Note: the PDK is modified. The flow below ran on ASAP7 with modified .lib files, in which the cells' delays, pin capacitances and power were randomly rescaled. The results are therefore not those of the original ASAP7. The other PDK files (.lef, .gds, wire RC) are unchanged.

===== config.mk =====
export PLATFORM = asap7
export DESIGN_NAME = edge_threshold_flat
export DESIGN_NICKNAME = d
export VERILOG_FILES = /design/src/rtl/edge_threshold_if.sv /design/src/rtl/edge_threshold.sv /design/src/flat_wrapper.sv
export SDC_FILE = /design/constraint.sdc
export NUM_CORES = 1
export LEC_CHECK = 0
export ABC_AREA = 1
export BUFFER_PORTS_ARGS = -buffer_cell BUFx4_ASAP7_75t_R
export CAP_MARGIN = 20
export CORE_ASPECT_RATIO = 1.75
export CORE_UTILIZATION = 40
export CORNER = TC
export CTS_CLUSTER_SIZE = 28
export DETAILED_ROUTE_END_ITERATION = 16
export GPL_TIMING_DRIVEN = 0
export PLACE_DENSITY = 0.66
export SLEW_MARGIN = 10
export SYNTH_ARGS = -nofsm -noshare
export SYNTH_HDL_FRONTEND = slang
export SYNTH_SLANG_ARGS = --single-unit
export TC_NLDM_LIB_FILES = /design/modified/asap7sc7p5t_AO_RVT_TT_nldm_211120.lib /design/modified/asap7sc7p5t_INVBUF_RVT_TT_nldm_220122.lib /design/modified/asap7sc7p5t_OA_RVT_TT_nldm_211120.lib /design/modified/asap7sc7p5t_SIMPLE_RVT_TT_nldm_211120.lib /design/modified/asap7sc7p5t_SEQ_RVT_TT_nldm_220123.lib

===== constraint.sdc =====
# times in ps, capacitances in fF
create_clock -name clk -period 509 [get_ports clk]
set_input_delay 50.9 -clock clk [delete_from_list [all_inputs] [get_ports clk]]
set_output_delay 50.9 -clock clk [all_outputs]
set_load 0.5 [all_outputs]

===== src/rtl/edge_threshold_if.sv =====
// Pixel stream bundle between sobel_filter and edge_threshold.
// The slave side is the thresholding stage; the master side feeds magnitudes and observes the edge map.
// There is no ready signal: valid_in alone qualifies pixel_in, and the consumer must absorb every valid beat.
interface edge_threshold_if #(
  parameter int WIDTH = 8
);
  logic [WIDTH-1:0] pixel_in;
  logic             valid_in;
  logic [WIDTH-1:0] pixel_out;
  logic             valid_out;
  logic             sof;
  logic             eol;
  logic             eof;

  modport master (
    output pixel_in, valid_in,
    input  pixel_out, valid_out, sof, eol, eof
  );

  modport slave (
    input  pixel_in, valid_in,
    output pixel_out, valid_out, sof, eol, eof
  );
endinterface


===== src/rtl/edge_threshold.sv =====
// Thresholds a sobel gradient-magnitude frame into an edge map with raster markers and per-frame stats.
// Latency: one cycle from accepted pixel to registered pixel_out/markers; done follows eof by one cycle.
// Backpressure: none; every valid_in in RUN is consumed, and bubbles simply stall the raster counters.
module edge_threshold #(
  parameter  int WIDTH      = 8,
  parameter  int IMG_WIDTH  = 64,
  parameter  int IMG_HEIGHT = 64,
  localparam int CNT_W      = $clog2((IMG_WIDTH - 2) * (IMG_HEIGHT - 2) + 1)
) (
  input  logic             clk,
  input  logic             rst_n,
  input  logic             start,
  input  logic [WIDTH-1:0] threshold,
  input  logic             binary_mode,
  edge_threshold_if.slave  bus,
  output logic [CNT_W-1:0] edge_count,
  output logic [WIDTH-1:0] max_mag,
  output logic             busy,
  output logic             done
);

  localparam int OW = IMG_WIDTH - 2;
  localparam int OH = IMG_HEIGHT - 2;
  localparam int XW = (OW > 1) ? $clog2(OW) : 1;
  localparam int YW = (OH > 1) ? $clog2(OH) : 1;

  localparam logic [XW-1:0] X_LAST = XW'(OW - 1);
  localparam logic [YW-1:0] Y_LAST = YW'(OH - 1);

  localparam logic [1:0] S_IDLE = 2'd0;
  localparam logic [1:0] S_RUN  = 2'd1;
  localparam logic [1:0] S_DONE = 2'd2;

  logic [1:0]       state;
  logic [XW-1:0]    x;
  logic [YW-1:0]    y;
  logic [WIDTH-1:0] thr_q;
  logic             bin_q;

  logic             start_ok;
  logic             accept;
  logic             x_last;
  logic             y_last;
  logic             is_edge;
  logic [WIDTH-1:0] pix_next;

  // Decode accepted controls and the thresholded value of the pixel on the bus
  always_comb begin
    start_ok = (state == S_IDLE) && start;
    accept   = (state == S_RUN) && bus.valid_in;
    x_last   = (x == X_LAST);
    y_last   = (y == Y_LAST);
    is_edge  = (bus.pixel_in >= thr_q);
    pix_next = '0;
    if (is_edge) begin
      pix_next = bin_q ? {WIDTH{1'b1}} : bus.pixel_in;
    end
  end

  // Frame FSM: IDLE waits for start, RUN consumes the frame, DONE is a single cycle before IDLE
  always_ff @(posedge clk or negedge rst_n) begin
    if (!rst_n) begin
      state <= S_IDLE;
    end else begin
      case (state)
        S_IDLE:  if (start) state <= S_RUN;
        S_RUN:   if (accept && x_last && y_last) state <= S_DONE;
        S_DONE:  state <= S_IDLE;
        default: state <= S_IDLE;
      endcase
    end
  end

  // Threshold and mode are frozen for the whole frame so mid-frame register writes cannot tear it
  always_ff @(posedge clk or negedge rst_n) begin
    if (!rst_n) begin
      thr_q <= '0;
      bin_q <= 1'b0;
    end else if (start_ok) begin
      thr_q <= threshold;
      bin_q <= binary_mode;
    end
  end

  // Raster position of the next pixel; advances only on accepted pixels
  always_ff @(posedge clk or negedge rst_n) begin
    if (!rst_n) begin
      x <= '0;
      y <= '0;
    end else if (start_ok) begin
      x <= '0;
      y <= '0;
    end else if (accept) begin
      if (x_last) begin
        x <= '0;
        y <= y_last ? '0 : y + YW'(1);
      end else begin
        x <= x + XW'(1);
      end
    end
  end

  // Frame statistics; held after the frame until the next accepted start clears them
  always_ff @(posedge clk or negedge rst_n) begin
    if (!rst_n) begin
      edge_count <= '0;
      max_mag    <= '0;
    end else if (start_ok) begin
      edge_count <= '0;
      max_mag    <= '0;
    end else if (accept) begin
      if (is_edge) begin
        edge_count <= edge_count + CNT_W'(1);
      end
      if (bus.pixel_in > max_mag) begin
        max_mag <= bus.pixel_in;
      end
    end
  end

  // Registered output beat; pixel_out is forced to zero on idle cycles to keep the bus quiet
  always_ff @(posedge clk or negedge rst_n) begin
    if (!rst_n) begin
      bus.valid_out <= 1'b0;
      bus.pixel_out <= '0;
      bus.sof       <= 1'b0;
      bus.eol       <= 1'b0;
      bus.eof       <= 1'b0;
    end else begin
      bus.valid_out <= accept;
      bus.pixel_out <= accept ? pix_next : '0;
      bus.sof       <= accept && (x == '0) && (y == '0);
      bus.eol       <= accept && x_last;
      bus.eof       <= accept && x_last && y_last;
    end
  end

  // busy spans start to the DONE cycle; done is registered from DONE so it trails eof by one cycle
  always_ff @(posedge clk or negedge rst_n) begin
    if (!rst_n) begin
      busy <= 1'b0;
      done <= 1'b0;
    end else begin
      done <= (state == S_DONE);
      if (start_ok) begin
        busy <= 1'b1;
      end else if (state == S_DONE) begin
        busy <= 1'b0;
      end
    end
  end

endmodule


===== src/flat_wrapper.sv =====
// flat-port wrapper written by rule: the top's interface ports become plain ports
module edge_threshold_flat 
#(
  parameter  int WIDTH      = 8,
  parameter  int IMG_WIDTH  = 64,
  parameter  int IMG_HEIGHT = 64,
  localparam int CNT_W      = $clog2((IMG_WIDTH - 2) * (IMG_HEIGHT - 2) + 1)
)
  (clk, rst_n, start, threshold, binary_mode, edge_count, max_mag, busy, done, bus_pixel_in, bus_valid_in, bus_pixel_out, bus_valid_out, bus_sof, bus_eol, bus_eof);
  edge_threshold_if #(.WIDTH(WIDTH)) bus_i ();
  input  logic clk;
  input  logic rst_n;
  input  logic start;
  input  logic [WIDTH-1:0] threshold;
  input  logic binary_mode;
  output logic [CNT_W-1:0] edge_count;
  output logic [WIDTH-1:0] max_mag;
  output logic busy;
  output logic done;
  input wire logic [$bits(bus_i.pixel_in)-1:0] bus_pixel_in;
  input wire logic [$bits(bus_i.valid_in)-1:0] bus_valid_in;
  output wire logic [$bits(bus_i.pixel_out)-1:0] bus_pixel_out;
  output wire logic [$bits(bus_i.valid_out)-1:0] bus_valid_out;
  output wire logic [$bits(bus_i.sof)-1:0] bus_sof;
  output wire logic [$bits(bus_i.eol)-1:0] bus_eol;
  output wire logic [$bits(bus_i.eof)-1:0] bus_eof;
  assign bus_i.pixel_in = bus_pixel_in;
  assign bus_i.valid_in = bus_valid_in;
  assign bus_pixel_out = bus_i.pixel_out;
  assign bus_valid_out = bus_i.valid_out;
  assign bus_sof = bus_i.sof;
  assign bus_eol = bus_i.eol;
  assign bus_eof = bus_i.eof;
  edge_threshold #(.WIDTH(WIDTH), .IMG_WIDTH(IMG_WIDTH), .IMG_HEIGHT(IMG_HEIGHT)) u_core (.clk(clk), .rst_n(rst_n), .start(start), .threshold(threshold), .binary_mode(binary_mode), .bus(bus_i), .edge_count(edge_count), .max_mag(max_mag), .busy(busy), .done(done));
endmodule

===== asap7_excerpts/config.mk =====
# Some lines of asap7/config.mk
# A value set with ?= is a default, which the design's own settings replace.
export DONT_USE_CELLS          = *x1p*_ASAP7* *xp*_ASAP7*
export DONT_USE_CELLS          += SDF* ICG*
export IO_PLACER_H             ?= M4
export IO_PLACER_V             ?= M5
export PLACE_DENSITY ?= 0.60
export MIN_ROUTING_LAYER       ?= M2
export MIN_CLK_ROUTING_LAYER   ?= M4
export MAX_ROUTING_LAYER       ?= M7

===== asap7_excerpts/tech.lef =====
# Some lines of asap7/lef/asap7_tech_1x_201209.lef
LAYER M2
  TYPE ROUTING ;
  DIRECTION HORIZONTAL ;
  WIDTH 0.018 ;
  PITCH 0.045 0.036 ;
END M2
LAYER M3
  TYPE ROUTING ;
  DIRECTION VERTICAL ;
  PITCH 0.036 ;
  WIDTH 0.018 ;
END M3
LAYER M4
  TYPE ROUTING ;
  DIRECTION HORIZONTAL ;
  PITCH 0.048 ;
  WIDTH 0.024 ;
END M4
LAYER M5
  TYPE ROUTING ;
  DIRECTION VERTICAL ;
  PITCH 0.048 ;
  WIDTH 0.024 ;
END M5
LAYER M6
  TYPE ROUTING ;
  DIRECTION HORIZONTAL ;
  PITCH 0.064 ;
  WIDTH 0.032 ;
END M6
LAYER M7
  TYPE ROUTING ;
  DIRECTION VERTICAL ;
  PITCH 0.064 ;
  WIDTH 0.032 ;
  TYPE ROUTING ;
  DIRECTION VERTICAL ;
END M7
# Some lines of asap7/lef/asap7sc7p5t_28_R_1x_220121a.lef
SITE asap7sc7p5t
  CLASS CORE ;
  SIZE 0.054 BY 0.270 ;
END asap7sc7p5t

===== asap7_excerpts/setRC.tcl =====
# Some lines of asap7/setRC.tcl
# Resistance in kohm and capacitance in fF, per um of wire. Final timing uses extracted values instead.
set_layer_rc -layer M2 -resistance 4.62311E-02 -capacitance 1.84542E-01
set_layer_rc -layer M3 -resistance 3.63251E-02 -capacitance 1.53955E-01
set_layer_rc -layer M4 -resistance 2.03083E-02 -capacitance 1.89434E-01
set_layer_rc -layer M5 -resistance 1.93005E-02 -capacitance 1.71593E-01
set_layer_rc -layer M6 -resistance 1.18619E-02 -capacitance 1.76146E-01
set_layer_rc -layer M7 -resistance 1.25311E-02 -capacitance 1.47030E-01
set_wire_rc -signal -resistance 3.23151E-02 -capacitance 1.73323E-01
set_wire_rc -clock -resistance 5.13971E-02 -capacitance 1.44549E-01

===== asap7_excerpts/modified/cells.lib =====
/* modified .lib: these are not the original PDK's values */
/* An excerpt, not the whole library; the values are the modified ones that the flow read. Cells:
   for some kinds of gate, the type with the most total area after synthesis (run 1). It also covers
   part of the worst setup path after layout (run 1). Delay tables are given for some arcs of that
   path, cut to the rows and columns near its slews and loads. Where several tables fit an arc's
   edges, the slowest sets its delay; tables that set no delay on this path are left out. Further
   tables are examples, with their first few index points only. All files have the units and
   conditions of the first. Everything else is left out. */
/* /design/modified/asap7sc7p5t_AO_RVT_TT_nldm_211120.lib (modified) */
library (asap7sc7p5t_AO_RVT_TT_nldm_211120) {
  delay_model : table_lookup;
  capacitive_load_unit (1,ff);
  leakage_power_unit : "1pW";
  time_unit : "1ps";
  voltage_unit : "1V";
  input_threshold_pct_fall : 50;
  input_threshold_pct_rise : 50;
  nom_voltage : 0.7;
  output_threshold_pct_fall : 50;
  output_threshold_pct_rise : 50;
  slew_lower_threshold_pct_fall : 10;
  slew_lower_threshold_pct_rise : 10;
  slew_upper_threshold_pct_fall : 90;
  slew_upper_threshold_pct_rise : 90;
  lu_table_template (delay_template_7x7_x1) {
    variable_1 : input_net_transition;
    variable_2 : total_output_net_capacitance;
  }
  cell (AO21x1_ASAP7_75t_R) {
    area : 0.08748;
    leakage_power () {
      value : 116.48;
    }
    pin (Y) {
      direction : output;
      function : "(A1 * A2) + (B)";
      timing () {
        related_pin : "A1";
        timing_sense : positive_unate;
        timing_type : combinational;
        cell_rise (delay_template_7x7_x1) {
          index_1 ("5, 10, 20");
          index_2 ("0.72, 1.44");
          values ( \
            "17.6699, 21.1381", \
            "18.844, 22.3105", \
            "21.0007, 24.4709" \
          );
        }
      }
    }
    pin (A1) {
      direction : input;
      capacitance : 0.533784;
    }
    pin (A2) {
      direction : input;
      capacitance : 0.547219;
    }
    pin (B) {
      direction : input;
      capacitance : 0.547908;
    }
  }
}
/* /design/modified/asap7sc7p5t_INVBUF_RVT_TT_nldm_220122.lib (modified) */
library (asap7sc7p5t_INVBUF_RVT_TT_nldm_211120) {
  lu_table_template (delay_template_7x7_x1) {
    variable_1 : input_net_transition;
    variable_2 : total_output_net_capacitance;
  }
  cell (BUFx2_ASAP7_75t_R) {
    area : 0.0729;
    leakage_power () {
      value : 150.069;
    }
    pin (Y) {
      direction : output;
      function : "A";
    }
    pin (A) {
      direction : input;
      capacitance : 0.454137;
    }
  }
  cell (BUFx6f_ASAP7_75t_R) {
    area : 0.1458;
    pin (Y) {
      direction : output;
      function : "A";
      timing () {
        related_pin : "A";
        timing_sense : positive_unate;
        timing_type : combinational;
        cell_rise (delay_template_7x7_x1) {
          index_1 ("5, 10, 20");
          index_2 ("5.76, 11.52, 23.04");
          values ( \
            "16.5971, 20.722, 28.4309", \
            "18.2713, 22.4021, 30.1104", \
            "21.4682, 25.5819, 33.2832" \
          );
        }
        cell_fall (delay_template_7x7_x1) {
          index_1 ("10, 20");
          index_2 ("2.88, 5.76, 11.52");
          values ( \
            "17.1552, 19.3381, 22.9925", \
            "20.6226, 22.7745, 26.4293" \
          );
        }
      }
    }
    pin (A) {
      direction : input;
      capacitance : 1.02244;
    }
  }
  cell (INVx1_ASAP7_75t_R) {
    area : 0.04374;
    leakage_power () {
      value : 53.2052;
    }
    pin (Y) {
      direction : output;
      function : "!A";
      timing () {
        related_pin : "A";
        timing_sense : negative_unate;
        timing_type : combinational;
        cell_fall (delay_template_7x7_x1) {
          index_1 ("40, 80");
          index_2 ("0.72, 1.44");
          values ( \
            "15.7901, 21.2089", \
            "20.6554, 28.2243" \
          );
        }
      }
    }
    pin (A) {
      direction : input;
      capacitance : 0.719116;
    }
  }
}
/* /design/modified/asap7sc7p5t_OA_RVT_TT_nldm_211120.lib (modified) */
library (asap7sc7p5t_OA_RVT_TT_nldm_211120) {
  lu_table_template (delay_template_7x7_x1) {
    variable_1 : input_net_transition;
    variable_2 : total_output_net_capacitance;
  }
  power_lut_template (power_template_7x7_x1) {
    variable_1 : input_transition_time;
    variable_2 : total_output_net_capacitance;
  }
  cell (OAI21x1_ASAP7_75t_R) {
    area : 0.11664;
    leakage_power () {
      value : 152.693;
    }
    pin (Y) {
      direction : output;
      function : "(!A1 * !A2) + (!B)";
      timing () {
        related_pin : "B";
        timing_sense : negative_unate;
        timing_type : combinational;
        when : "(!A1 * A2)";
        cell_rise (delay_template_7x7_x1) {
          index_1 ("10, 20");
          index_2 ("0.72, 1.44, 2.88");
          values ( \
            "6.46215, 7.84156, 10.32", \
            "8.55134, 10.435, 13.5051" \
          );
        }
      }
      internal_power () {
        related_pin : "B";
        when : "(!A1 * A2)";
        rise_power (power_template_7x7_x1) {
          index_1 ("5, 10");
          index_2 ("0.72, 1.44, 2.88");
          values ( \
            "0.554226, 0.560179, 0.569744", \
            "0.538083, 0.548863, 0.552782" \
          );
        }
      }
    }
    pin (A1) {
      direction : input;
      capacitance : 1.22364;
    }
    pin (A2) {
      direction : input;
      capacitance : 1.04775;
    }
    pin (B) {
      direction : input;
      capacitance : 1.37576;
    }
  }
}
/* /design/modified/asap7sc7p5t_SIMPLE_RVT_TT_nldm_211120.lib (modified) */
library (asap7sc7p5t_SIMPLE_RVT_TT_nldm_211120) {
  lu_table_template (delay_template_7x7_x1) {
    variable_1 : input_net_transition;
    variable_2 : total_output_net_capacitance;
  }
  power_lut_template (power_template_7x7_x1) {
    variable_1 : input_transition_time;
    variable_2 : total_output_net_capacitance;
  }
  cell (AND2x2_ASAP7_75t_R) {
    area : 0.08748;
    leakage_power () {
      value : 158.773;
    }
    pin (Y) {
      direction : output;
      function : "(A * B)";
      timing () {
        related_pin : "A";
        timing_sense : positive_unate;
        timing_type : combinational;
        cell_rise (delay_template_7x7_x1) {
          index_1 ("5, 10");
          index_2 ("1.44, 2.88, 5.76");
          values ( \
            "19.2292, 22.775, 28.9356", \
            "20.4278, 23.963, 30.1472" \
          );
        }
      }
    }
    pin (A) {
      direction : input;
      capacitance : 0.449493;
    }
    pin (B) {
      direction : input;
      capacitance : 0.489479;
    }
  }
  cell (MAJx2_ASAP7_75t_R) {
    area : 0.13122;
    leakage_power () {
      value : 104.22;
    }
    pin (Y) {
      direction : output;
      function : "(A * B) + (A * C) + (B * C)";
      timing () {
        related_pin : "A";
        timing_sense : positive_unate;
        timing_type : combinational;
        cell_rise (delay_template_7x7_x1) {
          index_1 ("5, 10, 20");
          index_2 ("1.44, 2.88");
          values ( \
            "19.8439, 23.3652", \
            "21.1947, 24.709", \
            "24.1568, 27.6573" \
          );
        }
      }
    }
    pin (A) {
      direction : input;
      capacitance : 0.603594;
    }
    pin (B) {
      direction : input;
      capacitance : 1.13899;
    }
    pin (C) {
      direction : input;
      capacitance : 0.9686;
    }
  }
  cell (NAND2x1_ASAP7_75t_R) {
    area : 0.08748;
    leakage_power () {
      value : 77.5502;
    }
    pin (Y) {
      direction : output;
      function : "(!A) + (!B)";
    }
    pin (A) {
      direction : input;
      capacitance : 0.950576;
    }
    pin (B) {
      direction : input;
      capacitance : 0.950718;
    }
  }
  cell (NAND2x2_ASAP7_75t_R) {
    area : 0.1458;
    pin (Y) {
      direction : output;
      function : "(!A) + (!B)";
      timing () {
        related_pin : "A";
        timing_sense : negative_unate;
        timing_type : combinational;
        cell_fall (delay_template_7x7_x1) {
          index_1 ("10, 20");
          index_2 ("1.44, 2.88, 5.76");
          values ( \
            "10.5108, 13.0763, 18.0954", \
            "12.6288, 15.6412, 21.0329" \
          );
        }
      }
    }
    pin (A) {
      direction : input;
      capacitance : 1.84517;
    }
    pin (B) {
      direction : input;
      capacitance : 1.95794;
    }
  }
  cell (NOR2x1_ASAP7_75t_R) {
    area : 0.08748;
    leakage_power () {
      value : 76.3184;
    }
    pin (Y) {
      direction : output;
      function : "(!A * !B)";
      timing () {
        related_pin : "A";
        timing_sense : negative_unate;
        timing_type : combinational;
        cell_rise (delay_template_7x7_x1) {
          index_1 ("5, 10, 20");
          index_2 ("0.72, 1.44");
          values ( \
            "10.9205, 14.2217", \
            "12.6897, 16.017", \
            "15.4987, 19.2011" \
          );
        }
      }
      internal_power () {
        related_pin : "B";
        rise_power (power_template_7x7_x1) {
          index_1 ("5, 10");
          index_2 ("0.72, 1.44, 2.88");
          values ( \
            "0.305629, 0.311618, 0.315922", \
            "0.295939, 0.305156, 0.307712" \
          );
        }
      }
    }
    pin (A) {
      direction : input;
      capacitance : 1.11151;
    }
    pin (B) {
      direction : input;
      capacitance : 1.12907;
    }
  }
  cell (OR3x1_ASAP7_75t_R) {
    area : 0.08748;
    leakage_power () {
      value : 51.369;
    }
    pin (Y) {
      direction : output;
      function : "(A) + (B) + (C)";
      timing () {
        related_pin : "A";
        timing_sense : positive_unate;
        timing_type : combinational;
        cell_fall (delay_template_7x7_x1) {
          index_1 ("10, 20, 40, 80");
          index_2 ("0.72, 1.44, 2.88");
          values ( \
            "23.0356, 26.1279, 31.22", \
            "25.5041, 28.5889, 33.6748", \
            "30.2102, 33.3647, 38.5056", \
            "37.2348, 40.4644, 45.7505" \
          );
        }
      }
    }
    pin (A) {
      direction : input;
      capacitance : 0.532358;
    }
    pin (B) {
      direction : input;
      capacitance : 0.497756;
    }
    pin (C) {
      direction : input;
      capacitance : 0.498013;
    }
  }
  cell (TIEHIx1_ASAP7_75t_R) {
    area : 0.04374;
    leakage_power () {
      value : 0.534868;
    }
    pin (H) {
      direction : output;
      function : "1";
    }
  }
  cell (XOR2x2_ASAP7_75t_R) {
    area : 0.16038;
    leakage_power () {
      value : 136.398;
    }
    pin (Y) {
      direction : output;
      function : "(A * !B) + (!A * B)";
      timing () {
        related_pin : "A";
        timing_sense : positive_unate;
        timing_type : combinational;
        when : "!B";
        cell_rise (delay_template_7x7_x1) {
          index_1 ("5, 10, 20");
          index_2 ("1.44, 2.88, 5.76");
          values ( \
            "25.981, 30.3872, 37.9388", \
            "27.3415, 31.7448, 39.2963", \
            "29.8643, 34.247, 41.7722" \
          );
        }
      }
    }
    pin (A) {
      direction : input;
      capacitance : 1.01292;
    }
    pin (B) {
      direction : input;
      capacitance : 1.06923;
    }
  }
}
/* /design/modified/asap7sc7p5t_SEQ_RVT_TT_nldm_220123.lib (modified) */
library (asap7sc7p5t_SEQ_RVT_TT_nldm_220123) {
  lu_table_template (delay_template_7x7) {
    variable_1 : input_net_transition;
    variable_2 : total_output_net_capacitance;
  }
  power_lut_template (passive_power_template_7x1) {
    variable_1 : input_transition_time;
  }
  cell (DFFASRHQNx1_ASAP7_75t_R) {
    area : 0.37908;
    leakage_power () {
      value : 181.79;
    }
    pin (QN) {
      direction : output;
      function : "IQN";
      timing () {
        related_pin : "CLK";
        timing_sense : non_unate;
        timing_type : rising_edge;
        cell_rise (delay_template_7x7) {
          index_1 ("20, 40");
          index_2 ("1.44, 2.88");
          values ( \
            "73.882, 84.1127", \
            "80.5578, 90.8016" \
          );
        }
      }
    }
    pin (CLK) {
      direction : input;
      capacitance : 0.527705;
      internal_power () {
        when : "(!D * !RESETN * !SETN * !QN)";
        rise_power (passive_power_template_7x1) {
          index_1 ("5, 10, 20");
          values ( \
            "0.480625, 0.475394, 0.46661" \
          );
        }
      }
    }
    pin (D) {
      direction : input;
      capacitance : 0.640314;
    }
    pin (RESETN) {
      direction : input;
      capacitance : 0.843361;
    }
    pin (SETN) {
      direction : input;
      capacitance : 1.23057;
    }
    ff (IQN,IQNN) {
      clear : "!SETN";
      clocked_on : "CLK";
      next_state : "!D";
      preset : "!RESETN";
    }
  }
}

# results with the modified .lib
=== Yosys cells after proc, flatten, opt, wreduce, memory -nomap -nowiden ===
Cells that the tools add are included.

* Bits in latches: 0
* Bits in read-only memories: 0
* Memory bits (writable): 0
* Memories kept: 0
* Input port bits: 21
* Output and inout port bits: 34
* Logic and storage cells: 64
* Register bits after elaboration: 57

* Multipliers: 0
* Div/mod/pow operators: 0
* Bitwise operators: 0
* $lt $le $gt $ge: 2
* Multiplexer cells: 21
* Shifts and indexed selects: 0
* $add $sub $neg: 3
* Reduce and logical (&&, ||, !) cells: 18
* Equal/unequal tests: 6

{| class="wikitable"
|+ Operators by type and width
! operator !! number
|-
| 8-bit 2-to-1 mux || 6
|-
| 6-bit 2-to-1 mux || 7
|-
| 12-bit 2-to-1 mux || 3
|-
| 12-bit by 1-bit adder with 12-bit output, second input constant || 1
|-
| 6-bit by 1-bit adder with 6-bit output, second input constant || 2
|-
| 6-bit equality test, second input constant || 2
|-
| 6-bit logical NOT || 2
|-
| 2-bit nonzero test || 5
|-
| 8-bit greater-or-equal comparator || 1
|-
| 8-bit greater-than comparator || 1
|-
| 2-bit AND reduction || 4
|-
| 1-bit logical AND || 6
|-
| 2-bit 2-to-1 mux || 2
|-
| 2-bit inequality test, second input constant || 2
|-
| 2-bit one-hot mux with 2 select lines || 1
|-
| 2-bit by 1-bit equality test with 1-bit output, second input constant || 1
|-
| 2-bit equality test, second input constant || 1
|-
| 2-bit logical NOT || 1
|-
| 1-bit 2-to-1 mux || 2
|}

=== Depth between registers and ports, before layout ===
Gate-level depths: netlist (run 1).

* Word-level depth: 6
* Depth in mapped cells: 10
* Mapped depth without buffers: 8

=== Least setup slack after synthesis (run 1) ===
No wires, ideal clock.

* Path type: register to register
* Start point: reg u_core.state[1]
* End point: reg u_core.y[3]
* Data arrival time: 256.3 ps
* Path buffers: 3
* Period minus slack after synthesis: 283.7 ps
* Path slack: 225.3 ps
* Data required time: 481.6 ps
* Cell stages (with the launch flop): 11
* Library setup time: 27.4 ps
* Path through: DFFASRHQNx1 -> INVx1 -> OR3x1 -> BUFx6f -> INVx6 -> OR2x2 -> BUFx6f -> NAND2x2 -> BUFx6f -> OR3x1 -> OAI21x1

* Word-level cells in the longest chain between the ends: 4
* Elaborated cells on any way between the ends: 8
* Classes of those cells: eq/ne (1); mux (1); reduce/logical (6)

{| class="wikitable"
|+ Ends and longest elaborated chain
! item !! line !! text
|-
| start: declaration || edge_threshold.sv:34 || <nowiki>logic [1:0] state;</nowiki>
|-
| start signal: assignment || edge_threshold.sv:63 || <nowiki>state <= S_IDLE;</nowiki>
|-
| start signal: assignment || edge_threshold.sv:66 || <nowiki>S_IDLE: if (start) state <= S_RUN;</nowiki>
|-
| start signal: assignment || edge_threshold.sv:67 || <nowiki>S_RUN: if (accept && x_last && y_last) state <= S_DONE;</nowiki>
|-
| 2-bit by 1-bit equality test with 1-bit output or 2-bit logical NOT (tied branches) || edge_threshold.sv:50, edge_threshold.sv:49 ||
|-
| 1-bit logical AND (on tied branches) || edge_threshold.sv:50, edge_threshold.sv:49 ||
|-
| 2-bit nonzero test (no line) || -- ||
|-
| 2-bit AND reduction (no line) || -- ||
|-
| end signal: assignment || edge_threshold.sv:96 || <nowiki>y <= y_last ? '0 : y + YW'(1);</nowiki>
|-
| end: declaration || edge_threshold.sv:36 || <nowiki>logic [YW-1:0] y;</nowiki>
|}

Several ways; a longest one is shown, not always the timed one.
A chain may end at the register's enable or synchronous reset.

=== Worst setup path in the final report (run 1) ===
Ends and elaborated chain as after synthesis.

=== Use of the excerpt's cells after synthesis (run 1) ===
{| class="wikitable"
|+ Instances and area
! cell type !! number !! area (µm²)
|-
| DFFASRHQNx1 || 57 || 21.608
|-
| OAI21x1 || 35 || 4.082
|-
| NOR2x1 || 31 || 2.712
|-
| INVx1 || 56 || 2.449
|-
| NAND2x1 || 24 || 2.100
|-
| AO21x1 || 23 || 2.012
|-
| OR3x1 || 18 || 1.575
|-
| AND2x2 || 17 || 1.487
|-
| BUFx2 || 13 || 0.948
|-
| XOR2x2 || 4 || 0.642
|-
| BUFx6f || 4 || 0.583
|-
| MAJx2 || 3 || 0.394
|-
| NAND2x2 || 1 || 0.146
|-
| TIEHIx1 || 1 || 0.044
|-
| types not in the excerpt (18) || 74 || 8.194
|-
| all cells || 361 || 48.974
|}

=== Slew, load and delay along the final worst setup path (run 1) ===
Loads are pin plus wire capacitance. Wire resistance can move a delay away from a plain table lookup.

* Path type: register to register
* Clock arrival at the launching flip-flop: 59.4 ps

{| class="wikitable"
|+ Arcs
! cell type !! timing arc !! transitions !! input wire delay (ps) !! input transition (ps) !! fanout !! load capacitance (fF) !! cell delay (ps) !! arrival at the output (ps)
|-
| DFFASRHQNx1 || CLK to QN || rise to rise || 0.0 || 23.1 || 3 || 2.65 || 83.4 || 142.9
|-
| INVx1 || A to Y || rise to fall || 0.2 || 45.2 || 2 || 1.21 || 20.3 || 163.3
|-
| OR3x1 || A to Y || fall to fall || 0.1 || 22.4 || 1 || 1.24 || 28.2 || 191.6
|-
| BUFx6f || A to Y || fall to fall || 0.1 || 13.5 || 6 || 7.48 || 21.3 || 213.0
|-
| INVx6 || A to Y || fall to rise || 0.6 || 13.6 || 9 || 9.00 || 14.4 || 228.1
|-
| OR2x2 || B to Y || rise to rise || 2.0 || 22.3 || 1 || 1.11 || 19.6 || 249.7
|-
| BUFx6f || A to Y || rise to rise || 0.1 || 8.7 || 7 || 8.10 || 19.0 || 268.7
|-
| NAND2x2 || A to Y || rise to fall || 1.2 || 16.9 || 2 || 2.46 || 14.0 || 283.9
|-
| BUFx6f || A to Y || fall to fall || 0.1 || 18.2 || 10 || 9.21 || 23.9 || 307.9
|-
| OR3x1 || A to Y || fall to fall || 1.0 || 16.1 || 1 || 1.70 || 28.4 || 337.3
|-
| OAI21x1 || B to Y || fall to rise || 0.2 || 16.6 || 1 || 0.68 || 7.7 || 345.3
|}

* Data arrival time: 345.3 ps
* Data required time: 548.9 ps
* Path slack: 203.6 ps

# results with the modified .lib
==> results of run 1 <==
state kept, by name (all words and copies together), names as in the netlist:
| register | count |
|---|---|
| u_core.bin_q | 1 |
| u_core.bus.eof | 1 |
| u_core.bus.eol | 1 |
| u_core.bus.pixel_out | 8 |
| u_core.bus.sof | 1 |
| u_core.bus.valid_out | 1 |
| u_core.busy | 1 |
| u_core.done | 1 |
| u_core.edge_count | 12 |
| u_core.max_mag | 8 |
| u_core.state | 2 |
| u_core.thr_q | 8 |
| u_core.x | 6 |
| u_core.y | 6 |
logic make-up after synthesis:
kind of cell,after synthesis,synth area share
and+or+nand+nor,114,0.210
DFF,57,0.441
AOI/OAI and AO/OA,94,0.216
buffers and inverters,85,0.100
xor gates and xnor gates,7,0.0235
other,1,0.000893
adders and majority gates,3,0.00804
cell usage in the layout (no fill, tap or decap), types with 11 or more instances in the layout:
cell / synthesis / layout
AND2x2_ASAP7_75t_R: 17 / 17
NAND2x1_ASAP7_75t_R: 24 / 24
INVx1_ASAP7_75t_R: 56 / 56
AO21x1_ASAP7_75t_R: 23 / 23
OA21x2_ASAP7_75t_R: 11 / 11
BUFx4_ASAP7_75t_R: 0 / 56
BUFx2_ASAP7_75t_R: 13 / 13
DFFASRHQNx1_ASAP7_75t_R: 57 / 57
TIEHIx1_ASAP7_75t_R: 1 / 57
NOR2x1_ASAP7_75t_R: 31 / 31
OAI21x1_ASAP7_75t_R: 35 / 35
OR3x1_ASAP7_75t_R: 18 / 18
per-layer routing:
metal | global-route usage | wire, um | vias up
M3 | 0.166 | 548 | 137
M1 | - | - | 1321
M2 | 0.127 | 308 | 1861
M5 | 0.0306 | 43 | 0
M7 | 0 | 0 | -
M4 | 0.0204 | 55 | 45
M6 | 0 | 0 | 0
report_power, final:
group / leakage, nW / total [mW] / switching (mW) / internal (mW)
clock: 1.82 / 0.0989 / 0.0588 / 0.0401
sequential: 6.00 / 0.324 / 0.0380 / 0.286
combinational: 32.8 / 0.277 / 0.120 / 0.157
total: 40.7 / 0.700 / 0.217 / 0.483
metrics by stage:
step | instance area [um2] | util | hold slack [ps]
global route | 60.8 | 0.511 | 6.08
detailed placement | 59.3 | 0.498 | 68.2
finish | 60.8 | 0.511 | 3.19
global placement | 59.3 | 0.498 | 66.8
CTS | 60.8 | 0.511 | 7.09
floorplan | 51.4 | - | 25.5
path summary, 6_finish.rpt:
path	to	depth (start not counted)	start
setup / recovery	u_core.y[3]	10	u_core.state[1]
hold / removal	u_core.edge_count[9]	1	rst_n
setup reg to reg	u_core.y[3]	10	u_core.state[1]
hold reg to reg	u_core.busy	1	u_core.busy
max in group asynchronous	u_core.edge_count[5]	1	rst_n
min in group clk	u_core.thr_q[7]	2	threshold[7]
critical path: stages (launching register included):
cell,delay (ps)
DFFASRHQNx1_ASAP7_75t_R,83
INVx1_ASAP7_75t_R,20
OR3x1_ASAP7_75t_R,28
BUFx6f_ASAP7_75t_R,21
INVx6_ASAP7_75t_R,14
OR2x2_ASAP7_75t_R,20
BUFx6f_ASAP7_75t_R,19
NAND2x2_ASAP7_75t_R,14
BUFx6f_ASAP7_75t_R,24
OR3x1_ASAP7_75t_R,28
OAI21x1_ASAP7_75t_R,8
final cells by class:
type	count	area (um2)	share of cell area
repair buffers	47	4.80	0.0789
plain buffers	23	2.06	0.0338
inverters	62	2.86	0.0470
well taps	106	3.09	0.0509
multi-input cells	218	22.4	0.369
tie cells	57	2.49	0.0410
flip-flops and latches	57	21.6	0.355
clock inverters	7	0.554	0.00911
clock buffers	9	0.919	0.0151
==> results.txt, run 1 <==
die height -> 16.6 um
area share of the largest cell type after synthesis -> 0.441
starting utilization of the core area -> 0.412
fmax -> 3270 MHz
largest net degree at the start of global routing -> 58
Final GP Congestion -> 0.539
transition time of the tightest slew-check pin -> 169 ps
width of the die -> 10.4 um
minimum setup slack in the final design -> 204 ps
# H-tree levels -> 3
Static Leakage -> 40.7 nW
Slew Viols, Final -> 0
via count of the first global-routing pass -> 3,441
die area -> 172 um2
all-layer global routing usage -> 0.0713
Final nets -> 496
routed wire length -> 955 um
clock-pin transition on the worst setup and hold timing paths -> 23 ps
number of instances in the placed design -> 570
detailed-route vias per instance -> 5.74
filler instances -> 699
flop-to-flop setup slack -> 204 ps
Yosys reg bits -> 57
nature of the critical path endpoint -> register
power density cells -> 11,500 mW/mm2
post-synthesis cell area -> 49.0 um2
first-pass GRT wire length -> 1.57 mm
Clock Sink Count -> 57
Setup CP Type -> reg2reg
number of top-level pins -> 55
clock skew -> 4.45 ps
number of rows in the core area -> 53
number of hold violations in the final report -> 0
ys async rst share -> 1.00
post-synthesis average cell area -> 0.136 um2
CORE AREA -> 119 um2
Sum Neg Setup Slack -> 0 ps
outcome -> completed
Final period util -> 0.600
post-CTS setup buffer count -> 0
required arrival time at the worst endpoint -> 549 ps
Total Power Consumption -> 0.700 mW
most numerous cell in the Yosys netlist -> DFFASRHQNx1_ASAP7_75t_R
clock tree from TritonCTS -> done
Synth warnings -> 1
number of buffers created by CTS -> 9
# DRC -> 0
tightest slew margin relative to the limit -> 0.471
clock period minus final worst setup slack -> 305 ps
distinct cell type count of the synthesized netlist -> 32
number of hold-repair buffers added at the cts stage -> 0
Area Growth Syn to Fin -> 24.1%
cell count after synthesis -> 361
worst vdd rail ir drop -> 2070 uV
Iteration-0 DRC Markers -> 45
total congestion overflow -> 0
remaining antenna violation count after routing -> 0
post-cts gate resize count -> 0
data arrival time of the critical path -> 345 ps
placement-stage worst setup slack -> 207 ps
clock latency on the worst-skew pair -> 60 ps
worst-path maximum fanout -> 10
number of buffer cells added on primary ports -> 47
proportion of layout cells with a drive suffix above 1 -> 0.283
via count of the routed design -> 3,364
number of iterations in the first detailed-routing pass -> 3
part of the Yosys area used for sequential elements -> 0.441
buffer depth of the longest clock path -> 2
average wire per cell in the routed design -> 1.63 um
Final Setup Violations -> 0
Min-Delay Path Class -> in2async
dominant register cell in the synthesized netlist -> DFFASRHQNx1_ASAP7_75t_R
Root Buffer -> BUFx4_ASAP7_75t_R
most used standard cells in the synthesized netlist -> 57 x DFFASRHQNx1_ASAP7_75t_R, 56 x INVx1_ASAP7_75t_R, 35 x OAI21x1_ASAP7_75t_R, 31 x NOR2x1_ASAP7_75t_R, 24 x NAND2x1_ASAP7_75t_R
ranking of synthesized cells by area -> DFFASRHQNx1_ASAP7_75t_R 44%, OAI21x1_ASAP7_75t_R 8.3%, NOR2x1_ASAP7_75t_R 5.5%
final standard cell count with taps included and fillers excluded -> 586
maxcap violations -> 0
Antenna diodes -> 0
nature of the critical path startpoint -> register
detailed placer's ending HPWL -> 742 um
RSZ-0062 raised after global routing -> no
biggest area consumer among synthesized cells -> DFFASRHQNx1_ASAP7_75t_R
Power figures use the tool's default switching activity.
==> run 2: changes to the inputs <==
Settings changed: PLACE_DENSITY 0.66 to 0.68.
Clock period 509 ps to 250 ps, I/O delays scaled along.
# results with the modified .lib
==> results.txt, run 2 (synthesized netlist as in run 1, its figures left out) <==
number of hold violations in the final report -> 0
first-pass GRT wire length -> 1.70 mm
Slew Viols, Final -> 0
transition time of the tightest slew-check pin -> 147 ps
maxcap violations -> 0
nature of the critical path endpoint -> register
# DRC -> 0
routed wire length -> 1.01 mm
# H-tree levels -> 3
worst-path maximum fanout -> 5
Final period util -> 1.10
Clock Sink Count -> 57
instance area after placement -> 60.1 um2
total non-filler cell area in the finished layout -> 69.6 um2
crit path launch -> u_core.state[0]
worst vdd rail ir drop -> 4490 uV
Final GP Congestion -> 0.541
end point of the critical path -> u_core.y[3]
via count of the first global-routing pass -> 3,754
total length of routed M4 wires -> 65 um
buffer depth of the longest clock path -> 2
failing checks -> negative setup slack
top library cells by usage in the layout, fill and taps aside -> 57 x DFFASRHQNx1_ASAP7_75t_R, 57 x TIEHIx1_ASAP7_75t_R, 56 x BUFx4_ASAP7_75t_R, 50 x BUFx3_ASAP7_75t_R, 47 x INVx1_ASAP7_75t_R
all-layer global routing usage -> 0.0760
Iteration-0 DRC Markers -> 39
largest net degree at the start of global routing -> 52
remaining antenna violation count after routing -> 0
Seq pwr share -> 0.401
Top reg by flops -> u_core.edge_count
Antenna diodes -> 0
detailed-route vias per instance -> 5.59
flop-to-flop setup slack -> -25 ps
fmax -> 3640 MHz
die area -> 172 um2
number of buffers created by CTS -> 9
design internal power -> 1.13 mW
Final Setup Violations -> 36
clock-pin transition on the worst setup and hold timing paths -> 22 ps
most used routing layer -> M3
number of rows in the core area -> 53
number of top-level pins -> 55
proportion of layout cells with a drive suffix above 1 -> 0.424
Static Leakage -> 55.5 nW
Final Hold Slack -> 5.56 ps
terminus of the critical flop-to-flop path -> u_core.y[3]
RR Startpoint -> u_core.state[0]
Root Buffer -> BUFx4_ASAP7_75t_R
data arrival time of the critical path -> 313 ps
clock skew -> 3.62 ps
via count of the routed design -> 3,664
M4 Resource Use GR -> 0.0222
clock power share -> 0.148
switching portion of total power -> 0.296
clock latency on the worst-skew pair -> 59 ps
starting utilization of the core area -> 0.412
clock tree from TritonCTS -> done
M3 GRT Util -> 0.175
tightest slew margin relative to the limit -> 0.542
M2 capacity usage during global routing -> 0.141
Area Growth Syn to Fin -> 42.1%
M3 WL post-DR -> 588 um
RSZ-0062 raised after global routing -> yes
nature of the critical path startpoint -> register
number of buffer cells added on primary ports -> 47
Setup CP Type -> reg2reg
filler instances -> 637
Comb pwr share -> 0.451
sw power -> 0.476 mW
number of cells traversed by the worst register-to-register path -> 9
detailed placer's ending HPWL -> 719 um
clock period minus final worst setup slack -> 275 ps
placement-stage worst setup slack -> -50.1 ps
minimum setup slack in the final design -> -24.6 ps
number of iterations in the first detailed-routing pass -> 3
Final nets -> 565
average wire per cell in the routed design -> 1.54 um
Min-Delay Path Class -> in2async
Total Power Consumption -> 1.61 mW
total congestion overflow -> 0
max reg flops -> 12
width of the die -> 10.4 um
CORE AREA -> 119 um2
outcome -> complete, but fails checks
required arrival time at the worst endpoint -> 288 ps
wire length on M2 -> 319 um
power density cells -> 23,100 mW/mm2
die height -> 16.6 um
## run 2: cell types whose count changed in the layout (fill, tap and decap cells not counted), sizes merged
cell	before	now
BUF	79	150
INV	69	66
AND2	18	19
## run 2: metrics by stage
stage               std cells  TNS (ps)  utilization
floorplan                 417      -651            -
global placement          570     -1343        0.505
detailed placement        570     -1360        0.505
CTS                       648      -594        0.577
global route              655      -832        0.585
finish                    655      -497        0.585
## run 2: worst min path at each step
stage,from,endpoint,depth (start not counted)
final,rst_n,u_core.edge_count[3],3
after global routing,threshold[0],u_core.thr_q[0],3
after detailed placement,rst_n,u_core.edge_count[9],1
after floorplan,rst_n,u_core.bin_q,0
after CTS,threshold[5],u_core.thr_q[5],3
after global placement,rst_n,u_core.edge_count[9],1
## run 2: layer usage
layer  vias up  share of wire
M1        1461              -
M2        1998           0.32
M3         165           0.58
M4          40          0.064
M5           0          0.038
M6           0              0
M7           -              0
## run 2: critical path: stages, from the launching register on
cell                     delay [ps]
DFFASRHQNx1_ASAP7_75t_R          79
INVx2_ASAP7_75t_R                16
OR3x1_ASAP7_75t_R                29
BUFx6f_ASAP7_75t_R               20
INVx6_ASAP7_75t_R                10
AO21x1_ASAP7_75t_R               22
NAND2x2_ASAP7_75t_R              19
BUFx6f_ASAP7_75t_R               22
OR3x1_ASAP7_75t_R                26
OAI21x1_ASAP7_75t_R               8
## run 2: cell type report
cell class	instances	area (um2)	share of cell area
sequential	57	21.6	0.311
clock buffer	12	1.53	0.0220
buffer	17	1.90	0.0272
multi-input combinational	219	23.9	0.343
timing repair buffer	121	11.8	0.169
inverter	62	3.00	0.0432
tie	57	2.49	0.0358
clock inverter	4	0.306	0.00440
tap	106	3.09	0.0444
## run 2: timing repair
item	CTS	global route
endpoints found under the hold margin	80	0
pin swaps	9	10
gates resized for setup	31	15
gates cloned	4	0
setup buffers	40	11
hold buffers	20	0
endpoints found under the setup margin	51	50
## run 2: power groups by stage
stage	clock, mW	combinational (mW)	sequential, mW
after floorplan	0	0.472	0.664
after global placement	0	0.579	0.672
after detailed placement	0	0.585	0.674
after CTS	0.241	0.696	0.646
after global routing	0.251	0.754	0.649
final	0.238	0.725	0.644
==> run 3: changes to the inputs <==
Settings changed: ABC_CLOCK_PERIOD_IN_PS set to 250, SETUP_SLACK_MARGIN set to 5.0.
# results with the modified .lib
==> results.txt, run 3 (synthesized netlist as in run 1, its figures left out) <==
outcome -> complete, but fails checks
failing checks -> negative setup slack
post-layout util -> 0.570
Final nets -> 557
fmax -> 3490 MHz
RR Startpoint -> u_core.state[0]
number of top-level pins -> 55
number of iterations in the first detailed-routing pass -> 4
# H-tree levels -> 3
Total Power Consumption -> 1.54 mW
remaining antenna violation count after routing -> 0
Static Leakage -> 52.8 nW
total non-filler cell area in the finished layout -> 67.9 um2
starting utilization of the core area -> 0.412
Antenna diodes -> 0
minimum setup slack in the final design -> -36.4 ps
Area Growth Syn to Fin -> 38.6%
Final Setup Violations -> 51
worst-path maximum fanout -> 6
Sum Neg Setup Slack -> -990 ps
all-layer global routing usage -> 0.0733
Root Buffer -> BUFx4_ASAP7_75t_R
buffer depth of the longest clock path -> 2
flop-to-flop setup slack -> -36 ps
total length of routed M4 wires -> 54 um
routed wire length -> 986 um
Setup CP Type -> reg2reg
CORE AREA -> 119 um2
maxcap violations -> 0
die height -> 16.6 um
clock latency on the worst-skew pair -> 61 ps
top library cells by usage in the layout, fill and taps aside -> 57 x DFFASRHQNx1_ASAP7_75t_R, 57 x TIEHIx1_ASAP7_75t_R, 56 x BUFx4_ASAP7_75t_R, 46 x INVx1_ASAP7_75t_R, 40 x BUFx3_ASAP7_75t_R
width of the die -> 10.4 um
detailed placer's ending HPWL -> 715 um
first-pass GRT wire length -> 1.63 mm
Final GP Congestion -> 0.544
number of cells traversed by the worst register-to-register path -> 10
Iteration-0 DRC Markers -> 95
required arrival time at the worst endpoint -> 290 ps
number of buffer cells added on primary ports -> 47
power density cells -> 22,700 mW/mm2
terminus of the critical flop-to-flop path -> u_core.y[3]
total congestion overflow -> 0
transition time of the tightest slew-check pin -> 117 ps
max reg flops -> 12
tightest slew margin relative to the limit -> 0.633
number of rows in the core area -> 53
Slew Viols, Final -> 0
number of buffers created by CTS -> 9
via count of the first global-routing pass -> 3,643
nature of the critical path startpoint -> register
proportion of layout cells with a drive suffix above 1 -> 0.409
largest net degree at the start of global routing -> 36
detailed-route vias per instance -> 5.61
instance area after placement -> 60.1 um2
Clock Sink Count -> 57
nature of the critical path endpoint -> register
wire length on M2 -> 315 um
Final period util -> 1.15
die area -> 172 um2
crit path launch -> u_core.state[0]
worst vdd rail ir drop -> 5370 uV
via count of the routed design -> 3,631
clock tree from TritonCTS -> done
Top reg by flops -> u_core.edge_count
RSZ-0062 raised after global routing -> yes
clock period minus final worst setup slack -> 286 ps
number of hold violations in the final report -> 0
data arrival time of the critical path -> 326 ps
# DRC -> 0
clock-pin transition on the worst setup and hold timing paths -> 25 ps
average wire per cell in the routed design -> 1.52 um
clock skew -> 4.68 ps
Min-Delay Path Class -> in2reg
end point of the critical path -> u_core.y[3]
M3 WL post-DR -> 571 um
## run 3: cell types whose count changed in the layout (fill, tap and decap cells not counted), moves of 2 or more
cell	before	now
AND3x1_ASAP7_75t_R	8	10
BUFx10_ASAP7_75t_R	3	1
OR2x2_ASAP7_75t_R	3	5
OR2x6_ASAP7_75t_R	2	0
BUFx12f_ASAP7_75t_R	4	1
BUFx6f_ASAP7_75t_R	9	12
INVx4_ASAP7_75t_R	1	3
BUFx3_ASAP7_75t_R	50	40
BUFx2_ASAP7_75t_R	26	29
## run 3: how the worst min path moves through the flow
stage / startpoint / to / slack (ps) / cells past startpoint
6_report: threshold[2] / u_core.thr_q[2] / 5 / 3
5_1_grt: threshold[0] / u_core.thr_q[0] / 0.6 / 3
4_1_cts: rst_n / u_core.edge_count[2] / 1 / 3
3_5_place_dp: rst_n / u_core.edge_count[7] / 52 / 1
3_3_place_gp: rst_n / u_core.edge_count[9] / 52 / 1
2_1_floorplan: rst_n / u_core.bin_q / -0.4 / 0
## run 3: layer usage
layer	GRT usage	share of wire	vias to the layer above
M7	0	0	-
M6	0	0	0
M5	0.0350	0.045	0
M4	0.0188	0.055	46
M3	0.169	0.58	151
M2	0.131	0.32	1990
M1	-	-	1444
## run 3: where the power goes
group          internal (mW)  switching (mW)
Clock                 0.0982           0.123
Combinational          0.387           0.290
Sequential             0.582          0.0629
Total                   1.07           0.476
## run 3: cell type report
type                       count  area, um2
clock buffer                  10       1.12
timing repair buffer         108       10.1
tie                           57       2.49
fill                         626       51.1
tap                          106       3.09
clock inverter                 6      0.510
sequential                    57       21.6
multi-input combinational    219       23.5
inverter                      62       3.02
buffer                        22       2.45
## run 3: per-stage QoR
stage                     worst slack (ps)  hold WS, ps  std cells
after floorplan                      -33.3       -0.395        417
after global placement               -49.6         51.7        570
after detailed placement             -52.1         52.0        570
after CTS                            -34.3         1.20        634
after global routing                 -41.0        0.603        647
final                                -36.4         4.95        647
## run 3: critical path: stages, from the launching register on
cell                     delay [ps]
DFFASRHQNx1_ASAP7_75t_R          81
INVx2_ASAP7_75t_R                17
OR3x1_ASAP7_75t_R                29
BUFx6f_ASAP7_75t_R               20
INVx6_ASAP7_75t_R                10
OR2x2_ASAP7_75t_R                16
BUFx6f_ASAP7_75t_R               18
NAND2x2_ASAP7_75t_R              16
BUFx6f_ASAP7_75t_R               22
OR3x1_ASAP7_75t_R                26
OAI21x1_ASAP7_75t_R               8
## run 3: what timing repair did
item,CTS,global route
pin swaps,6,4
hold buffers,20,1
endpoints found under the setup margin,57,61
endpoints found under the hold margin,82,1
gates resized for setup,29,8
setup buffers,25,13
gates cloned,3,0
